--- config.mk ---
export PLATFORM = asap7
export DESIGN_NAME = mc_stat_accumulator
export DESIGN_NICKNAME = d
export VERILOG_FILES = /design/src/rtl/mc_pkg.sv /design/src/rtl/mc_stat_accumulator_sat_add.sv /design/src/rtl/mc_stat_accumulator.sv
export SDC_FILE = /design/constraint.sdc
export NUM_CORES = 1
export LEC_CHECK = 0
export BUFFER_PORTS_ARGS = -buffer_cell BUFx2_ASAP7_75t_R
export CAP_MARGIN = 30
export CORE_UTILIZATION = 57
export CORNER = TC
export DETAILED_ROUTE_END_ITERATION = 8
export PLACE_DENSITY_LB_ADDON = 0.05
export SLEW_MARGIN = 0
export SYNTH_ARGS = -nofsm -noshare
export SYNTH_HDL_FRONTEND = slang
export SYNTH_SLANG_ARGS = --single-unit
--- constraint.sdc ---
# times in ps, capacitances in fF
create_clock -name clk -period 470 [get_ports clk]
set_input_delay 23.5 -clock clk [delete_from_list [all_inputs] [get_ports clk]]
set_output_delay 23.5 -clock clk [all_outputs]
set_load 5 [all_outputs]
--- src/rtl/mc_pkg.sv ---
// Shared types and constants for the Monte Carlo statistics accumulator.
package mc_pkg;

  typedef enum logic [1:0] {
    ST_IDLE = 2'd0,
    ST_RUN  = 2'd1,
    ST_HALT = 2'd2
  } state_t;

  localparam int MOVE_W_DEF = 16;
  localparam int ACC_W_DEF  = 32;

  localparam logic [3:0] RD_MAX_LO   = 4'd0;
  localparam logic [3:0] RD_MAX_HI   = 4'd1;
  localparam logic [3:0] RD_TOT_B0   = 4'd2;
  localparam logic [3:0] RD_TOT_B1   = 4'd3;
  localparam logic [3:0] RD_TOT_B2   = 4'd4;
  localparam logic [3:0] RD_TOT_B3   = 4'd5;
  localparam logic [3:0] RD_TRIAL_B0 = 4'd6;
  localparam logic [3:0] RD_TRIAL_B1 = 4'd7;
  localparam logic [3:0] RD_TRIAL_B2 = 4'd8;
  localparam logic [3:0] RD_TRIAL_B3 = 4'd9;
  localparam logic [7:0] RD_DEFAULT  = 8'hFF;

endpackage

--- src/rtl/mc_stat_accumulator_sat_add.sv ---
// Saturating adder: the sum clamps to all-ones when the carry-out is set.
module sat_add #(
  parameter int W = 32
) (
  input  logic [W-1:0] a,
  input  logic [W-1:0] b,
  output logic [W-1:0] sum,
  output logic         ovf
);

  logic [W:0] full;

  always_comb begin
    full = {1'b0, a} + {1'b0, b};
    ovf  = full[W];
    sum  = full[W] ? {W{1'b1}} : full[W-1:0];
  end

endmodule

--- src/rtl/mc_stat_accumulator.sv ---
// Per-direction trial statistics (max, total moves, trial count) with a
// snapshot shadow so multi-byte bus reads stay coherent.
module mc_stat_accumulator
  import mc_pkg::*;
#(
  parameter int MOVE_W      = MOVE_W_DEF,
  parameter int ACC_W       = ACC_W_DEF,
  parameter int TRIAL_LIMIT = 0
) (
  input  logic              clk,
  input  logic              rst,
  input  logic              start,
  input  logic              clear,
  input  logic              trial_valid,
  input  logic [MOVE_W-1:0] trial_moves,
  output logic              trial_ready,
  input  logic              snap_req,
  input  logic [3:0]        rd_sel,
  output logic [7:0]        rd_data,
  output logic              running,
  output logic              halted
);

  state_t state, state_nxt;

  logic [MOVE_W-1:0] max_q, max_nxt, sh_max;
  logic [ACC_W-1:0]  total_q, total_nxt, sh_total;
  logic [ACC_W-1:0]  trials_q, trials_nxt, sh_trials;
  logic [ACC_W-1:0]  total_sum, trials_sum;
  logic              total_ovf, trials_ovf;
  logic              accept, limit_hit, sat_hit;
  logic [15:0]       sh_max16;
  logic [31:0]       sh_total32, sh_trials32;
  logic [7:0]        rd_byte;

  sat_add #(.W(ACC_W)) u_total_add (
    .a   (total_q),
    .b   (ACC_W'(trial_moves)),
    .sum (total_sum),
    .ovf (total_ovf)
  );

  sat_add #(.W(ACC_W)) u_trials_add (
    .a   (trials_q),
    .b   (ACC_W'(1)),
    .sum (trials_sum),
    .ovf (trials_ovf)
  );

  always_comb begin
    trial_ready = (state == ST_RUN) && !clear && !start;
    accept      = trial_valid && trial_ready;
    limit_hit   = (TRIAL_LIMIT != 0) && (trials_sum == ACC_W'(TRIAL_LIMIT));
    // Reaching all-ones counts as saturated: the counter can no longer grow.
    sat_hit     = total_ovf || trials_ovf || (&total_sum) || (&trials_sum);

    state_nxt  = state;
    max_nxt    = max_q;
    total_nxt  = total_q;
    trials_nxt = trials_q;

    if (clear) begin
      state_nxt  = ST_IDLE;
      max_nxt    = '0;
      total_nxt  = '0;
      trials_nxt = '0;
    end else if (start) begin
      state_nxt  = ST_RUN;
      max_nxt    = '0;
      total_nxt  = '0;
      trials_nxt = '0;
    end else if (accept) begin
      max_nxt    = (trial_moves > max_q) ? trial_moves : max_q;
      total_nxt  = total_sum;
      trials_nxt = trials_sum;
      if (limit_hit || sat_hit) state_nxt = ST_HALT;
    end
  end

  always_ff @(posedge clk or posedge rst) begin
    if (rst) begin
      state    <= ST_IDLE;
      running  <= 1'b0;
      halted   <= 1'b0;
      max_q    <= '0;
      total_q  <= '0;
      trials_q <= '0;
    end else begin
      state    <= state_nxt;
      running  <= (state_nxt == ST_RUN);
      halted   <= (state_nxt == ST_HALT);
      max_q    <= max_nxt;
      total_q  <= total_nxt;
      trials_q <= trials_nxt;
    end
  end

  // Shadow takes the post-update values so a same-cycle accept is included.
  always_ff @(posedge clk or posedge rst) begin
    if (rst) begin
      sh_max    <= '0;
      sh_total  <= '0;
      sh_trials <= '0;
    end else if (snap_req) begin
      sh_max    <= max_nxt;
      sh_total  <= total_nxt;
      sh_trials <= trials_nxt;
    end
  end

  always_comb begin
    sh_max16    = 16'(sh_max);
    sh_total32  = 32'(sh_total);
    sh_trials32 = 32'(sh_trials);
    rd_byte     = RD_DEFAULT;
    case (rd_sel)
      RD_MAX_LO:   rd_byte = sh_max16[7:0];
      RD_MAX_HI:   rd_byte = sh_max16[15:8];
      RD_TOT_B0:   rd_byte = sh_total32[7:0];
      RD_TOT_B1:   rd_byte = sh_total32[15:8];
      RD_TOT_B2:   rd_byte = sh_total32[23:16];
      RD_TOT_B3:   rd_byte = sh_total32[31:24];
      RD_TRIAL_B0: rd_byte = sh_trials32[7:0];
      RD_TRIAL_B1: rd_byte = sh_trials32[15:8];
      RD_TRIAL_B2: rd_byte = sh_trials32[23:16];
      RD_TRIAL_B3: rd_byte = sh_trials32[31:24];
      default:     rd_byte = RD_DEFAULT;
    endcase
  end

  always_ff @(posedge clk or posedge rst) begin
    if (rst) rd_data <= 8'h00;
    else     rd_data <= rd_byte;
  end

endmodule

* Yosys cells after proc, flatten, opt, wreduce, memory -nomap -nowiden
Index checks and enable logic that the tools add are counted.
** Storage, ports and cells
- Bits in registers :: 172
- Latch bits :: 0
- Bits in writable memories :: 0
- Memory bits (read-only) :: 0
- Bits of input ports :: 26
- Output and inout port bits :: 11
- Logic and storage cells :: 53
- Memories kept :: 0
** Operators by class
- Add/subtract/negate cells :: 2
- $mul :: 0
- Divide/modulo/power cells :: 0
- $lt $le $gt $ge :: 1
- Equality and inequality tests :: 12
- Shifts and indexed selects :: 0
- Mux-type cells :: 17
- Bitwise gates (word level) :: 0
- Reductions and logical operators :: 11
** Operator list (count)
- two-way mux 32 bit :: 8
- one-hot mux 8 bit (10 select lines) :: 1
- two-way mux 16 bit :: 4
- AND reduction 32 bit :: 2
- adder 32 x 1 -> 33 bit, second input constant :: 1
- adder 32 x 16 -> 33 bit :: 1
- equality test 4 x 3 -> 1 bit, second input constant :: 4
- > comparator 16 bit :: 1
- equality test 4 x 2 -> 1 bit, second input constant :: 2
- equality test 4 bit, second input constant :: 2
- two-way mux 2 bit :: 4
- equality test 2 x 1 -> 1 bit, second input constant :: 2
- equality test 4 x 1 -> 1 bit, second input constant :: 1
- zero test 4 bit :: 1
- logical AND 1 bit :: 3
- logical OR 1 bit :: 3
- equality test 2 bit, second input constant :: 1
- zero test 1 bit :: 2

* Logic depth before layout (Yosys ltp)
Gate-level depths: netlist of the first run.
- Depth after elaboration :: 10
- Depth in mapped cells :: 15
- Depth with buffers taken out :: 14

* Modules after synthesis
Synthesis of the first run repeated with hierarchy kept, for this count alone.
** Second synthesis, totals
- Cells, all modules :: 1474
- Area total of the unflattened synthesis :: 195.620 um^2
** Modules (own cells, without submodules)
- mc_stat_accumulator :: times used 1, cells each 860, area each 126.802 um^2, sequential area each 65.202 um^2
- sat_add :: times used 2, cells each 307, area each 34.409 um^2, sequential area each 0.000 um^2

* Least setup slack after synthesis of the first run
No wires, ideal clock.
- Path kind :: register to register
- Start :: register trials_q[3]
- End :: register halted
- Library setup time :: 19.7 ps
- Arrival time :: 506.2 ps
- Data required time :: 450.3 ps
- Path slack :: -55.9 ps
- Cell stages (with the launch flop) :: 12
- Path buffers :: 0
- Period minus slack after synthesis :: 525.9 ps
- Cells stage by stage :: DFFASRHQNx1 > OR5x1 > OR4x2 > OR4x1 > XNOR2x1 > OR5x1 > OA21x2 > OR5x1 > OR5x1 > NAND3x1 > AO21x1 > OA211x2
** Between the ends
- Word-level cells in the longest chain between the ends :: 9
- Elaborated cells between the ends (all ways) :: 11
- Classes of those cells :: 1 x add/sub; 1 x eq/ne; 5 x mux; 4 x reduce/logical
** RTL lines
- start: declaration :: RTL line mc_stat_accumulator.sv:28 : logic [ACC_W-1:0] trials_q, trials_nxt, sh_trials;
- start signal: assignment :: RTL line mc_stat_accumulator.sv:94 : trials_q <= trials_nxt;
- adder 32 x 1 -> 33 bit * :: RTL line mc_stat_accumulator_sat_add.sv:14 : full = {1'b0, a} + {1'b0, b};
- two-way mux 32 bit / logical OR 1 bit (equally long branches) :: RTL line mc_stat_accumulator_sat_add.sv:16, mc_stat_accumulator.sv:55
- AND reduction 32 bit / logical OR 1 bit (equally long branches) :: RTL line mc_stat_accumulator.sv:55 : sat_hit = total_ovf || trials_ovf || (&total_sum) || (&trials_sum);
- logical OR 1 bit * :: RTL line mc_stat_accumulator.sv:55
- two-way mux 2 bit * :: RTL line mc_stat_accumulator.sv:76 : if (limit_hit || sat_hit) state_nxt = ST_HALT;
- two-way mux 2 bit * :: RTL line mc_stat_accumulator.sv:72 : end else if (accept) begin
- two-way mux 2 bit * :: RTL line mc_stat_accumulator.sv:67 : end else if (start) begin
- two-way mux 2 bit * :: RTL line mc_stat_accumulator.sv:62 : if (clear) begin
- equality test 2 bit * :: RTL line mc_stat_accumulator.sv:91 : halted <= (state_nxt == ST_HALT);
- end signal: assignment :: RTL line mc_stat_accumulator.sv:91
- end: declaration :: RTL line mc_stat_accumulator.sv:21 : output logic halted
Mark *: on every way between the ends. The rest lies on a longest branch, timed or not.
A chain may end at the register's enable or synchronous reset.

* Final worst setup path of the first run
- Start :: register total_q[0]
- End :: register halted
** Between the ends
- Word-level cells in the longest chain between the ends :: 10
- Elaborated cells between the ends (all ways) :: 11
- Classes of those cells :: 1 x add/sub; 1 x eq/ne; 5 x mux; 4 x reduce/logical
** RTL lines
- start: declaration :: RTL line mc_stat_accumulator.sv:27 : logic [ACC_W-1:0] total_q, total_nxt, sh_total;
- start signal: assignment :: RTL line mc_stat_accumulator.sv:93 : total_q <= total_nxt;
- adder 32 x 16 -> 33 bit * :: RTL line mc_stat_accumulator_sat_add.sv:14
- two-way mux 32 bit :: RTL line mc_stat_accumulator_sat_add.sv:16 : sum = full[W] ? {W{1'b1}} : full[W-1:0];
- AND reduction 32 bit :: RTL line mc_stat_accumulator.sv:55
- logical OR 1 bit * (2 in series) :: RTL line mc_stat_accumulator.sv:55
- two-way mux 2 bit * :: RTL line mc_stat_accumulator.sv:76
- two-way mux 2 bit * :: RTL line mc_stat_accumulator.sv:72
- two-way mux 2 bit * :: RTL line mc_stat_accumulator.sv:67
- two-way mux 2 bit * :: RTL line mc_stat_accumulator.sv:62
- equality test 2 bit * :: RTL line mc_stat_accumulator.sv:91
Marks and branches as above.

==> results of run 1 <==
## critical path: cells and delay by family (launching register included)
kind	cells	cell delay (ps)
AO/OA/AOI/OAI	7	185
AND/OR/NAND/NOR	3	95
flip-flops	1	61
adder cells (fa/ha/maj)	2	60
buffers and inverters	2	38
XOR/XNOR	1	43
## worst min-delay path by stage
stage | from | to | slack (ps) | cells past startpoint
floorplan | start | running$_DFF_PP0_ | 30 | 2
global placement | rst | running$_DFF_PP0_ | 49 | 2
detailed placement | rst | running$_DFF_PP0_ | 49 | 2
CTS | trial_moves[7] | max_q[7]$_DFF_PP0_ | 0.8 | 3
global route | snap_req | sh_total[17]$_DFFE_PP0P_ | 3 | 3
finish | snap_req | sh_total[17]$_DFFE_PP0P_ | 5 | 3
## cell usage after synthesis, types with 9 or more instances
master,count
AND2x2,26
AND3x1,27
AND4x1,18
AO21x1,98
AOI21x1,11
BUFx2,109
DFFASRHQNx1,172
INVx1,56
MAJx2,12
NAND2x1,57
NOR2x1,93
OA211x2,70
OA21x2,43
OA222x2,9
OA22x2,26
OAI21x1,32
OR2x2,21
OR3x1,64
OR4x1,29
OR5x1,10
XNOR2x2,35
XOR2x2,18
## repair_timing
item,in CTS,in global routing
gates resized for setup,2,10
gates cloned,0,1
pin swaps,20,14
hold buffers,31,4
setup buffers,3,9
setup endpoints to repair,16,22
hold endpoints to repair,64,5
## cells by family (layout without fill, tap and decap cells)
family                     Yosys count  in the layout  share of synthesized area, %
and+or+nand+nor                    355            356                         21.12
DFF                                172            172                         42.31
adders and majority gates           13             13                         1.154
xor gates and xnor gates            55             55                         5.743
other                                1            172                       0.02838
buffers and inverters              166            274                         6.803
AOI/OAI and AO/OA                  312            312                         22.84
## metal layers
metal  part of all wire (%)  wire [um]  up-vias
M1                        -          -     4139
M2                       35       1261     6574
M3                       53       1879      789
M4                      9.7        344       64
M5                      1.9         66        2
M6                     0.14          5        0
M7                        0          0        -
## metrics by stage
| step | setup slack [ps] | power [mW] | utilization [%] |
|---|---|---|---|
| floorplan | -50.16 | 0.3592 | - |
| global placement | -33.86 | 0.3789 | 63.54 |
| detailed placement | -38.96 | 0.3795 | 63.54 |
| CTS | -25.47 | 0.7570 | 66.94 |
| global route | -42.29 | 0.7780 | 67.52 |
| finish | -29.85 | 0.7574 | 67.52 |
## report_power, final
group	switching (mW)	internal, mW	leakage [nW]
clock network	0.199	0.178	7.52
logic	0.0738	0.0450	110
registers	0.00642	0.255	24.7
total	0.279	0.478	142
## sequential cells by signal, summed over array words and instances, names as in the netlist
signal / count
halted: 1
max_q: 16
rd_data: 8
running: 1
sh_max: 16
sh_total: 32
sh_trials: 32
state: 2
total_q: 32
trials_q: 32
## cell type report
cell class / instances / area, um^2 / area share, %
timing repair buffer: 186 / 15.62 / 8.697
tap: 120 / 3.499 / 1.949
clock inverter: 14 / 2.887 / 1.608
inverter: 56 / 2.508 / 1.397
tie: 172 / 7.523 / 4.190
multi-input combinational: 736 / 78.78 / 43.87
sequential: 172 / 65.20 / 36.31
clock buffer: 18 / 3.543 / 1.973
==> flow_summary_export.csv, run 1 <==
group,metric,value,unit
floorplanning,dieWidth,18.44,um
sta,slew_headroom,-4.701,%
setup_path,crit_start,"total_q[0]$_DFF_PP0_",
run_status,violations,"slew limit, setup timing",
sta,hold_ws,5.395,ps
sta,fin_crit_sh,106.4,%
yosys,syn_area,154.1,um^2
cells_and_area,final_cell_mix,"DFFASRHQNx1 (172), TIEHIx1 (172), BUFx3 (110), AO21x1 (97), NOR2x1 (92)",
yosys,synth_cells,1074,
job,drv_cap,0,
grt,grt-ovfl-total,0,
clock_network,clock_latency,89,ps
sta,maxSlewViolCount,30,
setup_path,worstSetupPathType,"register to register",
worst_hold_path,worst_hold_path_type,"input pin to register",
clock_network,cts_tree,"done",
setup_path,cpMaxStageDelayCell,"DFFASRHQNx1",
clock_network,cts_sinks,172,
yosys,ys_seq_area_share,42.31,%
clock_network,htreeDepth,4,
detailed_routing,remaining_drc_errors,0,
yosys,syn_area_per_cell,0.1435,um^2
floorplanning,dieHeight,18.44,um
detailed_routing,antenna_left,0,
grt,gr-usage-m4,2.350,%
grt,grt_max_degree,149,
yosys,synth_top_area_share,42.31,%
setup_path,worst_ep_arrival_time,569,ps
grt,grt_pass1_wl,5399,um
grt,busiest_layer,"M2",
setup_path,rrSetupSlack,-30,ps
sta,hold_viol,0,
setup_path,setup.worst_path.end_class,"register",
setup_path,critPathLaunchType,"register",
clock_network,cts_root_buf,"BUFx4",
detailed_routing,first_pass_iters,4,
yosys,synth-async-reset-ratio,100.0,%
cells_and_area,layout-drive-gt1-share,36.26,%
yosys,synth-seq-cells,172,
power,ir_drop,2322,uV
yosys,yosysWarnings,1,
detailed_routing,avgViaCountPerCell,7.848,
sta,fin_crit,499.9,ps
cells_and_area,finalNonFillerCells,1474,
yosys,synthTopCellsByArea,"DFFASRHQNx1 (42%), AO21x1 (5.6%), OA211x2 (5.3%)",
grt,use_m3,26.79,%
place,place_inst,1394,
sta,timing.fmax,2001,MHz
place,place_congestion,0.5979,
floorplanning,num_rows,60,
cells_and_area,diodes,0,
cells_and_area,fin_nets,1368,
setup_path,path_common_cell,"OA211x2",
grt,grt_pass1_vias,9995,
sta,setup_tns,-200.7,ps
detailed_routing,via_count,11570,
clock_network,clk_pin_slew_worst_paths,20,ps
floorplanning,core,265.9,um^2
setup_path,required,539,ps
setup_path,r2r-end,"halted$_DFF_PP0_",
grt,use_m2,29.36,%
setup_path,path_max_fanout,4,
yosys,synth_flop_cell,"DFFASRHQNx1",
setup_path,crit_end,"halted$_DFF_PP0_",
clock_network,cts-buffers-inserted,17,
sta,finClkSkew,9.503,ps
sta,worst_pin_slew,335.0,ps
yosys,synth_cell_type_count,39,
floorplanning,die_area,340.1,um^2
place,port_buffers,36,
floorplanning,start_util,57.94,%
clock_network,clock_path_buffers,2,
cells_and_area,fin_area,179.6,um^2
power,leakage,142.4,nW
setup_path,slowest_delay,61,ps
run_status,status,"finished, violations left",
place,place_area,169.0,um^2
detailed_routing,wl_per_cell,2.413,um
sta,rsz0062_at_grt,"yes",
setup_path,timing.rr.start,"total_q[0]$_DFF_PP0_",
sta,worst_slack,-29.85,ps
setup_path,r2r_cells,15,
sta,setup-violations-final,19,
yosys,yosysTopAreaCell,"DFFASRHQNx1",
detailed_routing,wl,3557,um
detailed_routing,dr.first_iter.drc_count,398,
place,hpwl,2631,um
floorplanning,ios,37,
cells_and_area,fillerInstances,1465,
cells_and_area,area_growth,16.52,%
setup_path,worstPathCellList,"INVx1 -> NAND2x1 -> FAx1 -> MAJx2 -> OA211x2 -> OA21x2 -> OA21x2 -> BUFx3 -> AOI22x1 -> XNOR2x2 -> OR3x1 -> OAI21x1 -> AND5x1 -> OA211x2 -> OA211x2",
grt,gr-usage-all-layers,12.45,%
power,powerDensity,4218,nW/um^2
Power figures use the tool's default switching activity.
==> run 2: changes to the inputs <==
Settings changed: CORE_UTILIZATION 57 to 58, CTS_BUF_LIST set to BUFx4_ASAP7_75t_R BUFx8_ASAP7_75t_R.
==> run 2 against run 1 <==
Effect of this change:
- the flow finishes with violations (setup timing)
- sequential share of layout area increased by 0.63 points
- worst hold slack got worse by 0.95 ps
- combinational power about the same
- clock skew decreased by 2.0 ps
- flip-flop and latch count unchanged
- total power decreased by 9.1%
- setup slack got worse by 3.9 ps
- die area decreased by 1.5%
- wire length decreased by 1.7%
- non-clock buffer count decreased by 18
- largest cell class unchanged
==> flow_summary_export.csv, run 2 (synthesis results as in run 1) <==
group,metric,value,unit
power,pwr-share-comb,16.8,%
setup_path,path_max_fanout,4,
power,ir_drop,1915,uV
grt,grt_max_degree,88,
worst_hold_path,worst_hold_path_type,"input pin to asynchronous set/reset pin",
sta,hold_ws,4.443,ps
clock_network,clk_pin_slew_worst_paths,21,ps
sta,maxSlewViolCount,0,
floorplanning,core,263.3,um^2
cells_and_area,fin_area,176.5,um^2
grt,gr-usage-all-layers,12.40,%
power,power_frac_clock,45.3,%
setup_path,rrSetupSlack,-34,ps
detailed_routing,via_count,11300,
place,place_area,168.4,um^2
run_status,status,"finished, violations left",
power,leakage,138.8,nW
floorplanning,dieHeight,18.30,um
sta,setup_tns,-117.7,ps
detailed_routing,dr_wl_m3,1848,um
sta,fin_crit_sh,107.2,%
power,pwr-share-seq,37.9,%
place,port_buffers,36,
sta,worst_pin_slew,187.4,ps
sta,worst_slack,-33.75,ps
setup_path,worst_ep_arrival_time,567,ps
detailed_routing,wl,3497,um
detailed_routing,m2Wirelength,1246,um
setup_path,critPathLaunchType,"register",
detailed_routing,route.m4.wl,330,um
cells_and_area,final_cell_mix,"DFFASRHQNx1 (172), TIEHIx1 (172), BUFx3 (99), AO21x1 (97), NOR2x1 (92)",
cells_and_area,fin_nets,1350,
place,hpwl,2636,um
detailed_routing,top_layer,"M6",
setup_path,required,533,ps
clock_network,cts-buffers-inserted,17,
clock_network,htreeDepth,4,
detailed_routing,antenna_left,0,
power,switching_share,36.00,%
detailed_routing,remaining_drc_errors,0,
sta,finClkSkew,7.529,ps
floorplanning,start_util,58.52,%
job,drv_cap,0,
setup_path,timing.rr.start,"total_q[0]$_DFF_PP0_",
cells_and_area,final_core_util,67.02,%
setup_path,worstSetupPathType,"register to register",
floorplanning,ios,37,
clock_network,clock_path_buffers,2,
sta,fin_crit,503.7,ps
clock_network,cts_root_buf,"BUFx4",
cells_and_area,layout-drive-gt1-share,35.21,%
setup_path,r2r-end,"halted$_DFF_PP0_",
setup_path,r2r_cells,15,
grt,grt_pass1_wl,5306,um
power,p_int,0.4406,mW
floorplanning,num_rows,60,
floorplanning,dieWidth,18.30,um
clock_network,cts_tree,"done",
sta,rsz0062_at_grt,"yes",
cells_and_area,diodes,0,
grt,grt_pass1_vias,9792,
setup_path,setup.worst_path.end_class,"register",
power,powerDensity,3903,nW/um^2
place,place_congestion,0.6009,
detailed_routing,wl_per_cell,2.403,um
run_status,violations,"setup timing",
cells_and_area,fillerInstances,1436,
sta,timing.fmax,1985,MHz
detailed_routing,first_pass_iters,4,
clock_network,clock_latency,83,ps
cells_and_area,area_growth,14.52,%
sta,hold_viol,0,
sta,slew_headroom,41.44,%
floorplanning,die_area,334.9,um^2
power,net-switching-power,0.2480,mW
grt,grt-ovfl-total,0,
detailed_routing,avgViaCountPerCell,7.764,
sta,setup-violations-final,4,
clock_network,cts_sinks,172,
detailed_routing,dr.first_iter.drc_count,331,
run 2: cell count changes in the layout (fill, tap and decap cells not counted), sizes merged:
cell,change
CKINVDC,-4
BUF,-16
INV,+1
run 2: routing by layer:
metal / vias to the layer above / global-route usage, %
M1: 4101 / -
M2: 6400 / 29.37
M3: 742 / 26.69
M4: 50 / 1.845
M5: 4 / 2.573
M6: 0 / 0
M7: - / 0
run 2: timing repair:
action | CTS | global route
hold endpoints to repair | 99 | 4
resized for setup | 5 | 8
pin swaps | 15 | 16
hold buffers | 20 | 4
cloned | 0 | 1
setup buffers | 2 | 11
setup endpoints to repair | 24 | 15
run 2: how the worst max path moves through the flow:
stage / from / end / cells past startpoint
final: total_q[0]$_DFF_PP0_ / halted$_DFF_PP0_ / 15
after global routing: total_q[0]$_DFF_PP0_ / halted$_DFF_PP0_ / 15
after CTS: trials_q[3]$_DFF_PP0_ / halted$_DFF_PP0_ / 11
after detailed placement: total_q[0]$_DFF_PP0_ / halted$_DFF_PP0_ / 14
after global placement: total_q[0]$_DFF_PP0_ / halted$_DFF_PP0_ / 14
after floorplan: trials_q[0]$_DFF_PP0_ / halted$_DFF_PP0_ / 11
run 2: power groups by stage:
stage	Sequential (mW)	Clock [mW]	Combinational, mW
3_5_place_dp	0.268	0	0.111
5_1_grt	0.261	0.326	0.121
3_3_place_gp	0.268	0	0.110
2_1_floorplan	0.267	0	0.0922
6_report	0.261	0.312	0.116
4_1_cts	0.261	0.313	0.114
run 2: worst max-delay path, stage by stage, from the launching register on:
cell,delay [ps]
DFFASRHQNx1,61
INVx1,16
NAND2x1,21
FAx1,27
MAJx2,36
OA211x2,33
OA21x2,27
OA21x2,30
BUFx3,22
AOI22x1,20
XNOR2x2,42
OR3x1,31
OAI21x1,13
AND5x1,41
OA211x2,36
OA211x2,30
run 2: through the flow:
step           std cells  power (mW)  setup WS, ps
2_1_floorplan       1245      0.3592        -50.16
3_3_place_gp        1387      0.3782        -40.45
3_5_place_dp        1387      0.3788        -46.18
4_1_cts             1440      0.6882        -30.80
5_1_grt             1455      0.7080        -46.60
6_report            1455      0.6887        -33.75
run 2: area by class of cell:
cell class / count / area, um^2 / area share [%]
sequential: 172 / 65.20 / 36.95
inverter: 56 / 2.508 / 1.421
tie: 172 / 7.523 / 4.263
clock buffer: 20 / 3.208 / 1.818
clock inverter: 11 / 1.502 / 0.8510
multi-input combinational: 736 / 78.66 / 44.57
tap: 120 / 3.499 / 1.983
timing repair buffer: 168 / 14.38 / 8.146
==> run 3: changes to the inputs <==
Settings changed: ABC_AREA set to 1.
==> run 3 against run 2 <==
Effect of this change:
- the flow now finishes without violations
- flip-flop and latch count stayed put
- sequential share of layout area is 5.5 points lower
- combinational power is 18% higher
- utilization is 2.2 points lower
- worst hold slack better by 1.9 ps
- final area is 17% higher
- highest routed layer is now M5
==> flow_summary_export.csv, run 3 <==
group,metric,value,unit
detailed_routing,wl_per_cell,2.195,um
detailed_routing,dr.first_iter.drc_count,301,
yosys,synth-seq-cells,172,
power,leakage,157.3,nW
yosys,yosysWarnings,1,
yosys,synth-async-reset-ratio,100.0,%
worst_hold_path,worst_hold_path_type,"input pin to register",
yosys,synth_most_common_cell,"INVx1",
setup_path,required,531,ps
setup_path,r2r_cells,17,
yosys,ys_seq_area_share,34.73,%
floorplanning,dieHeight,19.99,um
detailed_routing,avgViaCountPerCell,7.142,
grt,grt_pass1_wl,6456,um
sta,hold_viol,0,
sta,rsz0062_at_grt,"yes",
cells_and_area,finalNonFillerCells,1915,
floorplanning,start_util,58.76,%
setup_path,critPathLaunchType,"register",
grt,gr-usage-all-layers,12.67,%
cells_and_area,diodes,0,
grt,grt_max_degree,122,
cells_and_area,final_common_cell,"INVx1",
setup_path,setup.worst_path.end_class,"register",
grt,grt-ovfl-total,0,
yosys,synth_cells,1550,
yosys,syn_area,187.7,um^2
clock_network,clk_pin_slew_worst_paths,19,ps
floorplanning,core,319.5,um^2
yosys,synth_top_area_share,34.73,%
yosys,synthTopCellsByArea,"DFFASRHQNx1 (35%), NOR2x1 (9.8%), AO21x1 (8.2%)",
setup_path,path_max_fanout,6,
place,place_inst,1860,
sta,setup-violations-final,0,
detailed_routing,antenna_left,0,
place,hpwl,3249,um
floorplanning,die_area,399.6,um^2
sta,worst_pin_slew,254.1,ps
yosys,synth_common_cells,"INVx1 (274), NOR2x1 (210), AO21x1 (176), DFFASRHQNx1 (172), NAND2x1 (154)",
cells_and_area,layout-drive-gt1-share,19.01,%
clock_network,clock_path_buffers,2,
setup_path,worst_ep_arrival_time,528,ps
sta,finClkSkew,5.940,ps
clock_network,cts-buffers-inserted,17,
place,dpl_worst_slack,3.901,ps
clock_network,cts_tree,"done",
detailed_routing,first_pass_iters,4,
sta,fin_crit_sh,99.20,%
setup_path,crit_end,"running$_DFF_PP0_",
floorplanning,num_rows,66,
clock_network,cts_root_buf,"BUFx4",
sta,worst_slack,3.747,ps
yosys,syn_area_per_cell,0.1211,um^2
clock_network,clock_latency,81,ps
sta,slew_headroom,20.61,%
setup_path,slowest_delay,79,ps
job,drv_cap,0,
detailed_routing,via_count,13680,
setup_path,cpMaxStageDelayCell,"DFFASRHQNx1",
cells_and_area,fin_nets,1800,
clock_network,cts_sinks,172,
cells_and_area,area_growth,10.27,%
sta,maxSlewViolCount,0,
detailed_routing,wl,4203,um
clock_network,htreeDepth,4,
run_status,status,"finished clean",
power,powerDensity,3456,nW/um^2
setup_path,worstSetupPathType,"register to register",
setup_path,rrSetupSlack,4,ps
setup_path,worstPathCellList,"XOR2x2 -> NOR2x2 -> NAND2x2 -> INVx2 -> AOI21x1 -> OAI21x1 -> BUFx3 -> BUFx3 -> AOI21x1 -> NOR2x1 -> NAND2x1 -> NOR2x1 -> NAND3x1 -> OAI21x1 -> AOI21x1 -> OAI21x1 -> NOR2x2",
place,place_congestion,0.5838,
cells_and_area,final_cell_mix,"INVx1 (270), NOR2x1 (210), AO21x1 (176), DFFASRHQNx1 (172), TIEHIx1 (172)",
yosys,yosysTopAreaCell,"DFFASRHQNx1",
setup_path,timing.rr.start,"total_q[5]$_DFF_PP0_",
sta,fin_crit,466.3,ps
power,ir_drop,1680,uV
setup_path,r2r-end,"running$_DFF_PP0_",
place,port_buffers,36,
yosys,synth_flop_cell,"DFFASRHQNx1",
sta,timing.fmax,2145,MHz
floorplanning,dieWidth,19.99,um
setup_path,crit_start,"total_q[5]$_DFF_PP0_",
floorplanning,ios,37,
detailed_routing,remaining_drc_errors,0,
grt,grt_pass1_vias,11930,
yosys,synth_cell_type_count,39,
-- run 3: worst min-delay path by stage --
stage,slack [ps],startpoint,end,cells past startpoint
after global placement,52,rst,halted$_DFF_PP0_,2
after global routing,3,trial_moves[10],max_q[10]$_DFF_PP0_,4
after CTS,3,trial_moves[10],max_q[10]$_DFF_PP0_,4
after detailed placement,51,rst,halted$_DFF_PP0_,2
after floorplan,33,clear,state[0]$_DFF_PP0_,3
final,6,snap_req,sh_max[14]$_DFFE_PP0P_,2
-- run 3: kinds of logic (layout without fill, tap and decap cells) --
group	Yosys count	in the layout	synth area share (%)
simple gates	543	543	26.93
fa+ha+maj	1	1	0.1087
xor+xnor	56	56	4.784
compound gates	415	415	23.08
other cells	1	172	0.02330
flops	172	172	34.73
buf+inv	362	424	10.34
-- run 3: repair_timing --
action	CTS	global route
resized for setup	0	5
endpoints found under the hold margin	53	0
setup endpoints to repair	0	4
setup buffers	0	16
hold buffers	10	0
-- run 3: power by group --
part	switching, mW	internal (mW)
Combinational	0.0925	0.0447
Clock	0.159	0.152
Sequential	0.00549	0.261
-- run 3: worst max-delay path, delay by kind of cell, from the launching register on --
kind	cells	cell delay, ps
compound gates	6	128
xor+xnor	1	52
buf+inv	3	70
flops	1	79
simple gates	7	114
-- run 3: layer usage --
metal,part of all wire [%],vias to the layer above,wire length [um],GRT usage (%)
M6,0,0,0,0
M7,0,-,0,0
M1,-,5184,-,-
M5,0.81,0,34,1.480
M4,9.9,40,415,1.863
M3,52,802,2181,26.96
M2,37,7650,1571,31.03
-- run 3: layout make-up --
cell class              instances  area, um^2
fillers                      1890       112.5
clock inverters                 8       1.166
multi-input cells            1015       103.3
flip-flops and latches        172       65.20
inverters                     279       12.45
clock buffers                  21       3.528
repair buffers                116       10.05
well taps                     132       3.849
tie cells                     172       7.523
-- run 3: per-stage QoR --
| step | TNS (ps) | util, % | cell area (um^2) | power [mW] | hold WS [ps] |
|---|---|---|---|---|---|
| floorplan | 0 | - | 195.2 | 0.3873 | 33.03 |
| global placement | 0 | 62.58 | 199.9 | 0.4062 | 51.96 |
| detailed placement | 0 | 62.58 | 199.9 | 0.4070 | 50.72 |
| CTS | 0 | 64.28 | 205.3 | 0.7169 | 3.384 |
| global route | -16.00 | 64.80 | 207.0 | 0.7386 | 3.172 |
| finish | 0 | 64.80 | 207.0 | 0.7156 | 6.321 |
